### config.mk
export PLATFORM = ihp-sg13g2
export DESIGN_NAME = dma_priority_arbiter_flat
export DESIGN_NICKNAME = d
export VERILOG_FILES = /design/src/rtl/dma_priority_arbiter_if.sv /design/src/rtl/dma_priority_arbiter.sv /design/src/flat_wrapper.sv
export SDC_FILE = /design/constraint.sdc
export NUM_CORES = 1
export LEC_CHECK = 0
export BUFFER_PORTS_ARGS = -buffer_cell sg13g2_buf_2
export CORE_AREA = 22 22 85 88
export DETAILED_ROUTE_END_ITERATION = 8
export DIE_AREA = 0 0 107 110
export GPL_ROUTABILITY_DRIVEN = 1
export PLACE_DENSITY = 0.72
export SLEW_MARGIN = 40
export SYNTH_ARGS = -nofsm -noshare
export SYNTH_HDL_FRONTEND = slang
export SYNTH_SLANG_ARGS = --single-unit
### constraint.sdc
create_clock -name CLK -period 0.93 [get_ports CLK]
set_input_delay 0.0465 -clock CLK [delete_from_list [all_inputs] [get_ports CLK]]
set_output_delay 0.0465 -clock CLK [all_outputs]
set_load 0.005 [all_outputs]
### src/rtl/dma_priority_arbiter_if.sv
// Handshake/bus bundle between the DMA channel-request logic, the CPU hold
// interface and the arbiter; master drives requests/config, slave is the arbiter.
interface dma_priority_arbiter_if #(parameter int NCH = 4);
  logic [NCH-1:0] DREQ;
  logic           HLDA;
  logic [NCH-1:0] maskReg;
  logic [NCH-1:0] requestReg;
  logic [7:0]     commandReg;
  logic           serviceDone;
  logic           HRQ;
  logic [NCH-1:0] DACK;
  logic [NCH-1:0] validDREQ;
  logic [1:0]     activeCh;
  logic           chActive;

  modport master (
    output DREQ, HLDA, maskReg, requestReg, commandReg, serviceDone,
    input  HRQ, DACK, validDREQ, activeCh, chActive
  );
  modport slave (
    input  DREQ, HLDA, maskReg, requestReg, commandReg, serviceDone,
    output HRQ, DACK, validDREQ, activeCh, chActive
  );
endinterface

### src/rtl/dma_priority_arbiter.sv
// 4-channel DMA request arbiter: qualifies DREQs, picks a winner by fixed or
// rotating priority, and runs the HRQ/HLDA/DACK hold handshake with the CPU.
module dma_arb_chan (
  input  logic dreq_s,
  input  logic dreq_lo,
  input  logic mask,
  input  logic sw_req,
  input  logic grant,
  input  logic dack_hi,
  output logic valid,
  output logic dack
);
  // Software requests deliberately bypass the mask.
  assign valid = ((dreq_s ^ dreq_lo) & ~mask) | sw_req;
  assign dack  = dack_hi ? grant : ~grant;
endmodule

module dma_priority_arbiter #(
  parameter int NCH = 4
) (
  input logic                  CLK,
  input logic                  RESET_N,
  dma_priority_arbiter_if.slave bus
);
  typedef enum logic [1:0] {IDLE, REQ, GRANT, RELEASE} state_t;

  state_t         state, state_nxt;
  logic [NCH-1:0] dreq_s;
  logic [NCH-1:0] grant_q, grant_nxt;
  logic [1:0]     act_q, act_nxt;
  logic [1:0]     last_q, last_nxt;
  logic [NCH-1:0] valid;
  logic [1:0]     win, start, idx;
  logic           found;

  genvar g;
  generate
    for (g = 0; g < NCH; g++) begin : g_ch
      dma_arb_chan u_ch (
        .dreq_s (dreq_s[g]),
        .dreq_lo(bus.commandReg[6]),
        .mask   (bus.maskReg[g]),
        .sw_req (bus.requestReg[g]),
        .grant  (grant_q[g]),
        .dack_hi(bus.commandReg[7]),
        .valid  (valid[g]),
        .dack   (bus.DACK[g])
      );
    end
  endgenerate

  // Fixed priority is the rotating search anchored at channel 0.
  always_comb begin
    start = bus.commandReg[4] ? last_q + 2'd1 : 2'd0;
    win   = 2'd0;
    found = 1'b0;
    idx   = 2'd0;
    for (int k = 0; k < NCH; k++) begin
      idx = start + k[1:0];
      if (!found && valid[idx]) begin
        win   = idx;
        found = 1'b1;
      end
    end
  end

  always_ff @(posedge CLK or negedge RESET_N) begin
    if (!RESET_N) begin
      state   <= IDLE;
      dreq_s  <= '0;
      grant_q <= '0;
      act_q   <= 2'd0;
      last_q  <= 2'd3;
    end else begin
      state   <= state_nxt;
      dreq_s  <= bus.DREQ;
      grant_q <= grant_nxt;
      act_q   <= act_nxt;
      last_q  <= last_nxt;
    end
  end

  always_comb begin
    state_nxt = state;
    grant_nxt = grant_q;
    act_nxt   = act_q;
    last_nxt  = last_q;
    case (state)
      IDLE: begin
        if (!bus.commandReg[2] && found) begin
          act_nxt   = win;
          state_nxt = REQ;
        end
      end
      REQ: begin
        if (bus.HLDA) begin
          grant_nxt         = '0;
          grant_nxt[act_q]  = 1'b1;
          state_nxt         = GRANT;
        end else if (!found || bus.commandReg[2]) begin
          state_nxt = IDLE;
        end
      end
      GRANT: begin
        // Controller disable is ignored here: a live grant always runs out.
        if (bus.serviceDone) begin
          last_nxt  = act_q;
          grant_nxt = '0;
          state_nxt = bus.HLDA ? RELEASE : IDLE;
        end else if (!bus.HLDA) begin
          grant_nxt = '0;
          state_nxt = IDLE;
        end
      end
      RELEASE: begin
        if (!bus.HLDA) state_nxt = IDLE;
      end
      default: state_nxt = IDLE;
    endcase
  end

  assign bus.HRQ       = (state == REQ) || (state == GRANT);
  assign bus.chActive  = (state == GRANT);
  assign bus.activeCh  = act_q;
  assign bus.validDREQ = valid;
endmodule

### src/flat_wrapper.sv
// flat-port wrapper written by rule: the top's interface ports become plain ports
module dma_priority_arbiter_flat 
#(
  parameter int NCH = 4
)
  (CLK, RESET_N, bus_DREQ, bus_HLDA, bus_maskReg, bus_requestReg, bus_commandReg, bus_serviceDone, bus_HRQ, bus_DACK, bus_validDREQ, bus_activeCh, bus_chActive);
  dma_priority_arbiter_if #(.NCH(NCH)) bus_i ();
  input logic CLK;
  input logic RESET_N;
  input wire logic [$bits(bus_i.DREQ)-1:0] bus_DREQ;
  input wire logic [$bits(bus_i.HLDA)-1:0] bus_HLDA;
  input wire logic [$bits(bus_i.maskReg)-1:0] bus_maskReg;
  input wire logic [$bits(bus_i.requestReg)-1:0] bus_requestReg;
  input wire logic [$bits(bus_i.commandReg)-1:0] bus_commandReg;
  input wire logic [$bits(bus_i.serviceDone)-1:0] bus_serviceDone;
  output wire logic [$bits(bus_i.HRQ)-1:0] bus_HRQ;
  output wire logic [$bits(bus_i.DACK)-1:0] bus_DACK;
  output wire logic [$bits(bus_i.validDREQ)-1:0] bus_validDREQ;
  output wire logic [$bits(bus_i.activeCh)-1:0] bus_activeCh;
  output wire logic [$bits(bus_i.chActive)-1:0] bus_chActive;
  assign bus_i.DREQ = bus_DREQ;
  assign bus_i.HLDA = bus_HLDA;
  assign bus_i.maskReg = bus_maskReg;
  assign bus_i.requestReg = bus_requestReg;
  assign bus_i.commandReg = bus_commandReg;
  assign bus_i.serviceDone = bus_serviceDone;
  assign bus_HRQ = bus_i.HRQ;
  assign bus_DACK = bus_i.DACK;
  assign bus_validDREQ = bus_i.validDREQ;
  assign bus_activeCh = bus_i.activeCh;
  assign bus_chActive = bus_i.chActive;
  dma_priority_arbiter #(.NCH(NCH)) u_core (.CLK(CLK), .RESET_N(RESET_N), .bus(bus_i));
endmodule
==> results of run 1 <==
[critical path: stages (launching register included)]
cell,delay [ns]
dfrbpq_1,0.19
xor2_1,0.10
a21oi_2,0.11
buf_2,0.11
inv_4,0.04
mux2_1,0.12
a22oi_1,0.12
o21ai_1,0.09
a22oi_1,0.07
[per-stage QoR]
step                cell area, sq um  setup WS, ns  hold slack (ns)  TNS [ns]
finish                          2180        -0.144           0.0460    -0.265
floorplan                       1660       0.00200           0.0787         0
global route                    2180        -0.241           0.0382    -0.813
global placement                2000       -0.0935            0.138    -0.171
detailed placement              2000        -0.121            0.140    -0.219
CTS                             2130        -0.130           0.0365    -0.260
[cell usage after synthesis (3+ instances only)]
cell type  number  area (sq um)
nor3_1          3          27.2
mux2_1          3          54.4
nor4_1          5          54.4
inv_2           3          21.8
buf_1          10          72.6
inv_1          13          70.8
xor2_1          4          58.1
nor2_1          5          36.3
a21oi_1         3          27.2
o21ai_1        12           109
dfrbpq_1       14           686
a21o_1          3          38.1
a22oi_1         6          65.1
a21oi_2         4          58.1
xnor2_1         4          58.1
a221oi_1        3          43.5
nand2_1         7          50.8
[flip-flops by register name, indices dropped and copies added, names as in the netlist]
register,cells
u_core.bus.activeCh,2
u_core.dreq_s,4
u_core.grant_q,4
u_core.last_q,2
u_core.state,2
[cell families after synthesis]
group,synth area share (%)
AND/OR/NAND/NOR,17.8
AO/OA/AOI/OAI,20.6
buffers and inverters,9.96
flip-flops,41.4
XOR/XNOR,7.00
multiplexers,3.28
[placed cells by master (no fill, tap or decap), types with 2 or more instances in the layout]
master	n
buf_2	39
buf_1	15
dfrbpq_1	14
inv_1	12
o21ai_1	12
nand2_1	6
a22oi_1	6
xor2_1	4
a21oi_2	4
xnor2_1	4
nor2_1	4
dlygate4sd3_1	4
inv_4	3
nor4_1	3
a21o_1	3
nor3_1	3
a21oi_1	3
mux2_1	3
a221oi_1	3
or2_1	2
nand2b_1	2
nor4_2	2
[metal layers]
layer,wire [microns],vias up
Metal5,0,-
Metal4,219,0
Metal3,1530,28
Metal2,2050,382
Metal1,-,494
[area by class of cell]
class | count | area (sq um) | share of cell area, %
Multi-Input combinational cell | 74 | 836 | 38.4
Inverter | 16 | 105 | 4.83
Clock buffer | 3 | 27.2 | 1.25
Sequential cell | 14 | 686 | 31.5
Timing Repair Buffer | 56 | 524 | 24.1
[timing repair]
action,CTS,global route
pin swaps,6,6
endpoints found under the hold margin,4,0
resized for setup,5,8
setup buffers,3,1
hold buffers,4,0
setup endpoints to repair,5,12
[power by group through the flow]
stage | sequential (W) | combinational, W | clock, W
floorplan | 0.00113 | 0.000404 | 0
global placement | 0.00114 | 0.000616 | 0
detailed placement | 0.00114 | 0.000643 | 0
CTS | 0.00113 | 0.000666 | 0.000191
global route | 0.00114 | 0.000759 | 0.000204
finish | 0.00113 | 0.000685 | 0.000180
[worst max-delay path by stage]
stage | from | end | slack [ns] | cells past startpoint
after floorplan | u_core.dreq_s[2] | u_core.bus.activeCh[0] | 0.002 | 6
after global placement | u_core.dreq_s[2] | u_core.bus.activeCh[1] | -0.09 | 7
after global routing | u_core.dreq_s[2] | u_core.bus.activeCh[1] | -0.24 | 8
after CTS | u_core.dreq_s[2] | u_core.bus.activeCh[1] | -0.13 | 8
after detailed placement | u_core.dreq_s[2] | u_core.bus.activeCh[0] | -0.12 | 6
final | u_core.dreq_s[2] | u_core.bus.activeCh[0] | -0.14 | 8
==> results.json, run 1 <==
{
  "drive_gt1_share_pct": 33.7,
  "use_metal3_pct": 6.75,
  "use_metal2_pct": 11.3,
  "setup_viol": 2,
  "fmax_ghz": 0.931,
  "r2r-end": "u_core.bus.activeCh[0]",
  "nets": 189,
  "htree_levels": 1,
  "max_cap_violations": 0,
  "gr-usage-metal4_pct": 0.531,
  "gp_congestion": 0.532,
  "path_clk_slew_ns": 0.08,
  "hold_depth": 3,
  "dp_hpwl_mm": 3.04,
  "drv_slew": 0,
  "syn-num-nets": 138,
  "power.total_w": 0.00199,
  "ff2ff_setup_slack_ns": -0.14,
  "clockPowerShare_pct": 9.0,
  "clockBufferDepth": 2,
  "viasPerCell": 5.55,
  "area_growth_pct": 31.4,
  "hold_path.class": "input port to flop",
  "yosys_most_used_dff": "dfrbpq_1",
  "min_period_ns": 1.07,
  "worstRegToRegCells": 8,
  "synth_warnings": 1,
  "postSynthCellCount": 114,
  "p_int_w": 0.00144,
  "rows": 17,
  "syn_avg_cell_area_sq_um": 14.5,
  "skew_ns": 0.00133,
  "power_per_cell_area_nw_per_um2": 914,
  "numPortBuffers": 31,
  "syn_area_sq_um": 1660,
  "max-vdd-ir-drop_mv": 9.28,
  "drv_fanout": 0,
  "cp.required_ns": 0.98,
  "min_to": "u_core.state[1]",
  "antenna_found_initial": 0,
  "final_util_pct": 53.9,
  "crit_fanout": 6,
  "drt_pre_antenna_iters": 4,
  "ys_ff_latch": 14,
  "synth_cell_types": 27,
  "slew_headroom_pct": 91.4,
  "core_area_sq_um": 4040,
  "die_x_microns": 107,
  "critical_path_class": "flop to flop",
  "worst_slew_pin_slew_ns": 0.216,
  "die_area_sq_um": 11800,
  "min_from": "bus_HLDA",
  "worst_slack_ns": -0.144,
  "leakage_nw": 127,
  "drt_wl_total_mm": 3.80,
  "drc_errors": 0,
  "combPwrFrac_pct": 34.4,
  "ios": 36,
  "via_count": 904,
  "antenna_left": 0,
  "fillers": 238,
  "arrival_ns": 1.12,
  "status": "finished, violations left",
  "cts_root_buf": "buf_2",
  "grt_pass1_vias": 942,
  "grt-busiest-layer": "Metal2",
  "cp-start-kind": "flop",
  "grt_pass1_wl_mm": 5.78,
  "netSwitchingFraction_pct": 27.7,
  "clock_latency_ns": 0.17,
  "diodes": 0,
  "finalCritPeriodShare_pct": 115,
  "cts_made_buffers": 3,
  "grt_start_max_net_pins": 9,
  "cts_sinks": 14,
  "wire_per_inst_microns": 23.3,
  "taps": 0,
  "place_inst": 153,
  "switchingPower_w": 0.000552,
  "finalNonFillerCells": 163,
  "drt_iter0_drc": 66,
  "yosysSeqAreaShare_pct": 41.4,
  "r2r_start": "u_core.dreq_s[2]",
  "p_seq_share_pct": 56.6,
  "hold_viol_final": 0,
  "grt_usage_pct": 4.50,
  "start_util_pct": 41.0,
  "tritoncts": "done",
  "die_y_microns": 110,
  "violations": "setup timing",
  "cp-end-kind": "flop",
  "grt-ovfl-total": 0,
  "rsz0062_at_grt": "yes"
}
(Power assumes the default switching activity.)
==> run 2: changes to the inputs <==
--- a/config.mk
+++ b/config.mk
@@ -6,11 +6,14 @@
 export NUM_CORES = 1
 export LEC_CHECK = 0
 export BUFFER_PORTS_ARGS = -buffer_cell sg13g2_buf_2
-export CORE_AREA = 22 22 85 88
+export CELL_PAD_IN_SITES_DETAIL_PLACEMENT = 0
+export CELL_PAD_IN_SITES_GLOBAL_PLACEMENT = 2
+export CORE_ASPECT_RATIO = 0.75
+export CORE_MARGIN = 22
+export CORE_UTILIZATION = 27
 export DETAILED_ROUTE_END_ITERATION = 8
-export DIE_AREA = 0 0 107 110
 export GPL_ROUTABILITY_DRIVEN = 1
-export PLACE_DENSITY = 0.72
+export PLACE_DENSITY = 0.75
 export SLEW_MARGIN = 40
 export SYNTH_ARGS = -nofsm -noshare
 export SYNTH_HDL_FRONTEND = slang
==> results.json, run 2 (synthesized netlist as in run 1, its figures left out) <==
{
  "drt_pre_antenna_iters": 4,
  "setup_viol": 3,
  "violations": "setup timing",
  "cp.required_ns": 0.98,
  "leakage_nw": 235,
  "crit_fanout": 4,
  "max_cap_violations": 0,
  "worst_slew_pin_slew_ns": 0.200,
  "die_x_microns": 134,
  "gp_congestion": 0.540,
  "skew_ns": 0.000267,
  "tritoncts": "done",
  "grt_usage_pct": 3.50,
  "drt_iter0_drc": 47,
  "drv_fanout": 0,
  "crit_chain": "xor2_1 > a21oi_2 > mux2_1 > a221oi_1 > o21ai_1 > a22oi_1",
  "arrival_ns": 1.11,
  "finalCritPeriodShare_pct": 114,
  "clockBufferDepth": 2,
  "antenna_found_initial": 0,
  "worst_slack_ns": -0.129,
  "cts_made_buffers": 3,
  "cts_root_buf": "buf_4",
  "tns_ns": -0.236,
  "drv_slew": 0,
  "hold_viol_final": 0,
  "grt_pass1_wl_mm": 5.82,
  "die_y_microns": 112,
  "numPortBuffers": 31,
  "start_util_pct": 28.6,
  "rsz0062_at_grt": "yes",
  "critical_path_class": "flop to flop",
  "rows": 17,
  "via_count": 908,
  "min_period_ns": 1.06,
  "slew_headroom_pct": 92.0,
  "cts_sinks": 14,
  "wire_per_inst_microns": 23.2,
  "max-vdd-ir-drop_mv": 9.55,
  "path_clk_slew_ns": 0.05,
  "clock_latency_ns": 0.17,
  "grt_pass1_vias": 956,
  "drc_errors": 0,
  "power.total_w": 0.00204,
  "status": "finished, violations left",
  "htree_levels": 1,
  "hold_path.class": "input port to flop",
  "antenna_left": 0,
  "taps": 0,
  "grt_start_max_net_pins": 9,
  "place_ws_ns": -0.109,
  "grt-ovfl-total": 0,
  "cp-start-kind": "flop",
  "die_area_sq_um": 15000,
  "final_common_cell": "buf_2",
  "drt_wl_total_mm": 3.79,
  "cp-end-kind": "flop",
  "dp_hpwl_mm": 3.12,
  "diodes": 0,
  "viasPerCell": 5.57,
  "ios": 36,
  "power_per_cell_area_nw_per_um2": 938,
  "reg_top3": "u_core.dreq_s (4), u_core.grant_q (4)",
  "crit_slowest_cell": "mux2_1",
  "cpPeakStageDelay_ns": 0.20,
  "drive_gt1_share_pct": 33.7,
  "area_growth_pct": 31.0,
  "fmax_ghz": 0.944,
  "core_area_sq_um": 5800,
  "mostFrequentLayoutCells": "buf_2 (34), buf_1 (18), dfrbpq_1 (13), inv_1 (12), o21ai_1 (12)",
  "nets": 189
}
==> run 2: where the power goes <==
| part | internal (W) | total, W | switching [W] |
|---|---|---|---|
| combinational | 0.000333 | 0.000658 | 0.000324 |
| clock | 0.000119 | 0.000235 | 0.000116 |
| sequential | 0.00104 | 0.00115 | 0.000102 |
==> run 2: metrics by stage <==
step / hold slack (ns) / area (sq um) / std cells / util, %
after floorplan: 0.0787 / 1660 / 114 / -
after global placement: 0.137 / 2000 / 153 / 34.5
after detailed placement: 0.138 / 2000 / 153 / 34.5
after CTS: 0.0565 / 2120 / 161 / 36.5
after global routing: 0.0691 / 2170 / 163 / 37.5
final: 0.0611 / 2170 / 163 / 37.5
==> run 2: area by class of cell <==
class	count	area [sq um]
Multi-Input combinational cell	74	835
Timing Repair Buffer	56	504
Sequential cell	14	688
Fill cell	395	3630
Inverter	16	102
Clock buffer	3	43.5
==> run 2: path summary, 6_finish.rpt <==
kind	cells after the start	end	slack, ns	from
worst max-delay path	6	u_core.bus.activeCh[0]	-0.13	u_core.dreq_s[2]
worst min-delay path	3	u_core.state[1]	0.06	bus_HLDA
worst max register to register	6	u_core.bus.activeCh[0]	-0.13	u_core.dreq_s[2]
worst min register to register	1	u_core.state[0]	0.32	u_core.state[1]
max in group asynchronous	2	u_core.bus.activeCh[1]	0.62	RESET_N
min in group asynchronous	1	u_core.state[1]	0.11	RESET_N
==> run 2: critical path: cells and delay by family (launching register included) <==
kind	cells	cell delay, ns
xor+xnor	1	0.10
mux	1	0.20
compound gates	4	0.46
flops	1	0.18
==> run 2: layer usage <==
layer | track usage [%] | routed length, microns | part of all wire (%) | vias up
Metal5 | 0 | 0 | 0 | -
Metal4 | 0 | 43 | 1.1 | 0
Metal3 | 6.43 | 1830 | 48 | 12
Metal2 | 7.70 | 1920 | 51 | 401
Metal1 | - | - | - | 495
==> run 2: repair_timing <==
item | in CTS | in global routing
pin swaps | 0 | 10
gates cloned | 0 | 0
endpoints found under the setup margin | 2 | 14
hold buffers | 4 | 0
setup buffers | 1 | 3
hold endpoints to repair | 4 | 0
resized for setup | 0 | 12
==> run 3: changes to the inputs <==
--- a/config.mk
+++ b/config.mk
@@ -5,15 +5,16 @@
 export SDC_FILE = /design/constraint.sdc
 export NUM_CORES = 1
 export LEC_CHECK = 0
+export ABC_AREA = 1
 export BUFFER_PORTS_ARGS = -buffer_cell sg13g2_buf_2
 export CELL_PAD_IN_SITES_DETAIL_PLACEMENT = 0
 export CELL_PAD_IN_SITES_GLOBAL_PLACEMENT = 2
 export CORE_ASPECT_RATIO = 0.75
 export CORE_MARGIN = 22
-export CORE_UTILIZATION = 27
+export CORE_UTILIZATION = 28
 export DETAILED_ROUTE_END_ITERATION = 8
 export GPL_ROUTABILITY_DRIVEN = 1
-export PLACE_DENSITY = 0.75
+export PLACE_DENSITY = 0.77
 export SLEW_MARGIN = 40
 export SYNTH_ARGS = -nofsm -noshare
 export SYNTH_HDL_FRONTEND = slang
==> constraint.sdc (replaced) <==
create_clock -name CLK -period 0.93 [get_ports CLK]
set_input_delay 0.0465 -clock CLK [delete_from_list [all_inputs] [get_ports CLK]]
set_output_delay 0.0465 -clock CLK [all_outputs]
set_load 0.1 [all_outputs]
==> results.json, run 3 <==
{
  "fmax_ghz": 1.01,
  "final_util_pct": 36.7,
  "syn_avg_cell_area_sq_um": 12.5,
  "synth_most_common_cell": "nand2_1",
  "p_int_w": 0.00163,
  "postSynthCellCount": 159,
  "cts_made_buffers": 3,
  "crit_fanout": 3,
  "finalNonFillerCells": 208,
  "antenna_left": 0,
  "core_area_sq_um": 6960,
  "cts_sinks": 14,
  "yosys_most_used_dff": "dfrbpq_1",
  "fillers": 491,
  "drv_slew": 0,
  "grt_pass1_wl_mm": 6.52,
  "antenna_found_initial": 0,
  "ios": 36,
  "cp.required_ns": 0.99,
  "yosys-top-cells-count": "nand2_1 (35), inv_1 (20), nand2_2 (16), nor2_2 (16), dfrbpq_1 (14)",
  "arrival_ns": 1.06,
  "place_ws_ns": -0.117,
  "crit_top_cell": "nand2_2",
  "clockPowerShare_pct": 8.7,
  "yosysTopAreaCellShare_pct": 34.5,
  "crit_chain": "nor2_2 > inv_2 > nand2_2 > nand3_1 > nand3_1 > nand2_1 > nor2b_2 > nor2_2 > nor2b_2 > nand2_2 > nand2_2",
  "cpPeakStageDelay_ns": 0.21,
  "max_cap_violations": 0,
  "mostFrequentLayoutCells": "buf_2 (29), nand2_1 (27), nand2_2 (24), inv_1 (19), nor2_2 (18)",
  "clock_latency_ns": 0.17,
  "drt_pre_antenna_iters": 4,
  "min_period_ns": 0.995,
  "cp-start-kind": "flop",
  "drv_fanout": 0,
  "tns_ns": -0.134,
  "ys_ff_latch": 14,
  "combPwrFrac_pct": 50.1,
  "area_growth_pct": 28.7,
  "syn-num-nets": 183,
  "ff2ff_setup_slack_ns": -0.06,
  "p_seq_share_pct": 41.2,
  "yosysSeqAreaShare_pct": 34.5,
  "tritoncts": "done",
  "violations": "setup timing",
  "crit_slowest_cell": "dfrbpq_2",
  "slew_headroom_pct": 91.3,
  "drt-metal2-wl_mm": 2.02,
  "gp_congestion": 0.505,
  "numPortBuffers": 31,
  "viasPerCell": 5.21,
  "final_common_cell": "buf_2",
  "dpl_cell_area_sq_um": 2320,
  "leakage_nw": 283,
  "path_clk_slew_ns": 0.05,
  "dr_wl_metal3_mm": 2.07,
  "die_x_microns": 141,
  "grt_start_max_net_pins": 9,
  "synth_area_leaders": "dfrbpq_1 (35%), nand2_1 (13%), nand2_2 (8.8%)",
  "synth_cell_types": 19,
  "nets": 233,
  "rsz0062_at_grt": "yes",
  "hold_path.class": "input port to flop",
  "power_per_cell_area_nw_per_um2": 1120,
  "drt_iter0_drc": 38,
  "drt_wl_total_mm": 4.12,
  "diodes": 0,
  "grt_usage_pct": 3.47,
  "place_inst": 198,
  "max-vdd-ir-drop_mv": 9.83,
  "reg_top3": "u_core.dreq_s (4), u_core.grant_q (4)",
  "finalCritPeriodShare_pct": 107,
  "worst_slack_ns": -0.0645,
  "critical_path_class": "flop to flop",
  "switchingPower_w": 0.00123,
  "drc_errors": 0,
  "cp-end-kind": "flop",
  "yosysTopAreaCell": "dfrbpq_1",
  "via_count": 1084,
  "netSwitchingFraction_pct": 42.9,
  "worst_slew_pin_slew_ns": 0.218,
  "cts_root_buf": "buf_4",
  "synth_warnings": 1,
  "setup_viol": 3,
  "syn_area_sq_um": 1990,
  "die_area_sq_um": 16500,
  "htree_levels": 1,
  "wl_metal4_microns": 29,
  "taps": 0,
  "skew_ns": 0.00345,
  "dp_hpwl_mm": 3.53,
  "status": "finished, violations left",
  "hold_viol_final": 0,
  "drive_gt1_share_pct": 44.2,
  "wire_per_inst_microns": 19.8,
  "grt_pass1_vias": 1127,
  "grt-ovfl-total": 0,
  "die_y_microns": 117,
  "clockBufferDepth": 2,
  "start_util_pct": 28.5,
  "highest_layer": "Metal4",
  "rows": 19,
  "fin_area_sq_um": 2560
}
==> run 3: cell types whose count changed after synthesis, sizes merged, moves of 4 or more <==
cell   delta
a22oi     -6
nand4     +5
nor3      -4
nor4      -5
o21ai     -4
nand3    +10
nand2    +44
nor2     +19
inv       +6
==> run 3: layout make-up <==
class	instances	area [sq um]	share of cell area (%)
clock buffers	4	50.8	1.99
inverters	22	132	5.18
flip-flops and latches	14	695	27.2
repair buffers	54	562	22.0
multi-input cells	114	1120	43.6
==> run 3: path summary, 6_finish.rpt <==
check	from	end	cells after the start
setup reg to reg	u_core.dreq_s[0]	u_core.bus.activeCh[0]	11
min in group asynchronous	RESET_N	u_core.state[1]	1
max in group asynchronous	RESET_N	u_core.dreq_s[2]	2
hold reg to reg	u_core.grant_q[2]	u_core.grant_q[2]	2
setup / recovery	u_core.dreq_s[0]	u_core.bus.activeCh[0]	11
hold / removal	bus_HLDA	u_core.state[1]	3
==> run 3: kinds of logic (layout without fill, tap and decap cells) <==
group,count (synthesis),after routing,synth area share (%)
flip-flops,14,14,34.5
AO/OA/AOI/OAI,13,13,6.48
buffers and inverters,31,80,11.4
AND/OR/NAND/NOR,96,96,43.9
XOR/XNOR,5,5,3.65
==> run 3: metal layers <==
metal | vias up | GRT usage [%]
Metal1 | 599 | -
Metal2 | 479 | 7.70
Metal3 | 6 | 6.32
Metal4 | 0 | 0
Metal5 | - | 0
==> run 3: repair_timing <==
action                                  in CTS  in global routing
pin swaps                                   16                  2
gates resized for setup                     17                  5
gates cloned                                 0                  0
hold endpoints to repair                     4                  0
hold buffers                                 4                  0
setup buffers                                3                  0
endpoints found under the setup margin       6                  7
==> run 3: metrics by stage <==
stage	power (W)	hold WS, ns
3_3_place_gp	0.00255	0.140
6_report	0.00286	0.0584
3_5_place_dp	0.00256	0.138
4_1_cts	0.00287	0.0514
5_1_grt	0.00301	0.0516
2_1_floorplan	0.00225	0.0787
==> run 3: power by group through the flow <==
stage / Clock, W / Sequential (W) / Combinational [W]
CTS: 0.000258 / 0.00118 / 0.00143
global route: 0.000279 / 0.00120 / 0.00153
floorplan: 0 / 0.00129 / 0.000958
detailed placement: 0 / 0.00118 / 0.00138
finish: 0.000248 / 0.00118 / 0.00143
global placement: 0 / 0.00118 / 0.00138
==> run 3: worst max-delay path, delay by kind of cell (launching register included) <==
| kind | cells | cell delay [ns] |
|---|---|---|
| DFF | 1 | 0.21 |
| and+or+nand+nor | 10 | 0.65 |
| buffers and inverters | 1 | 0.04 |
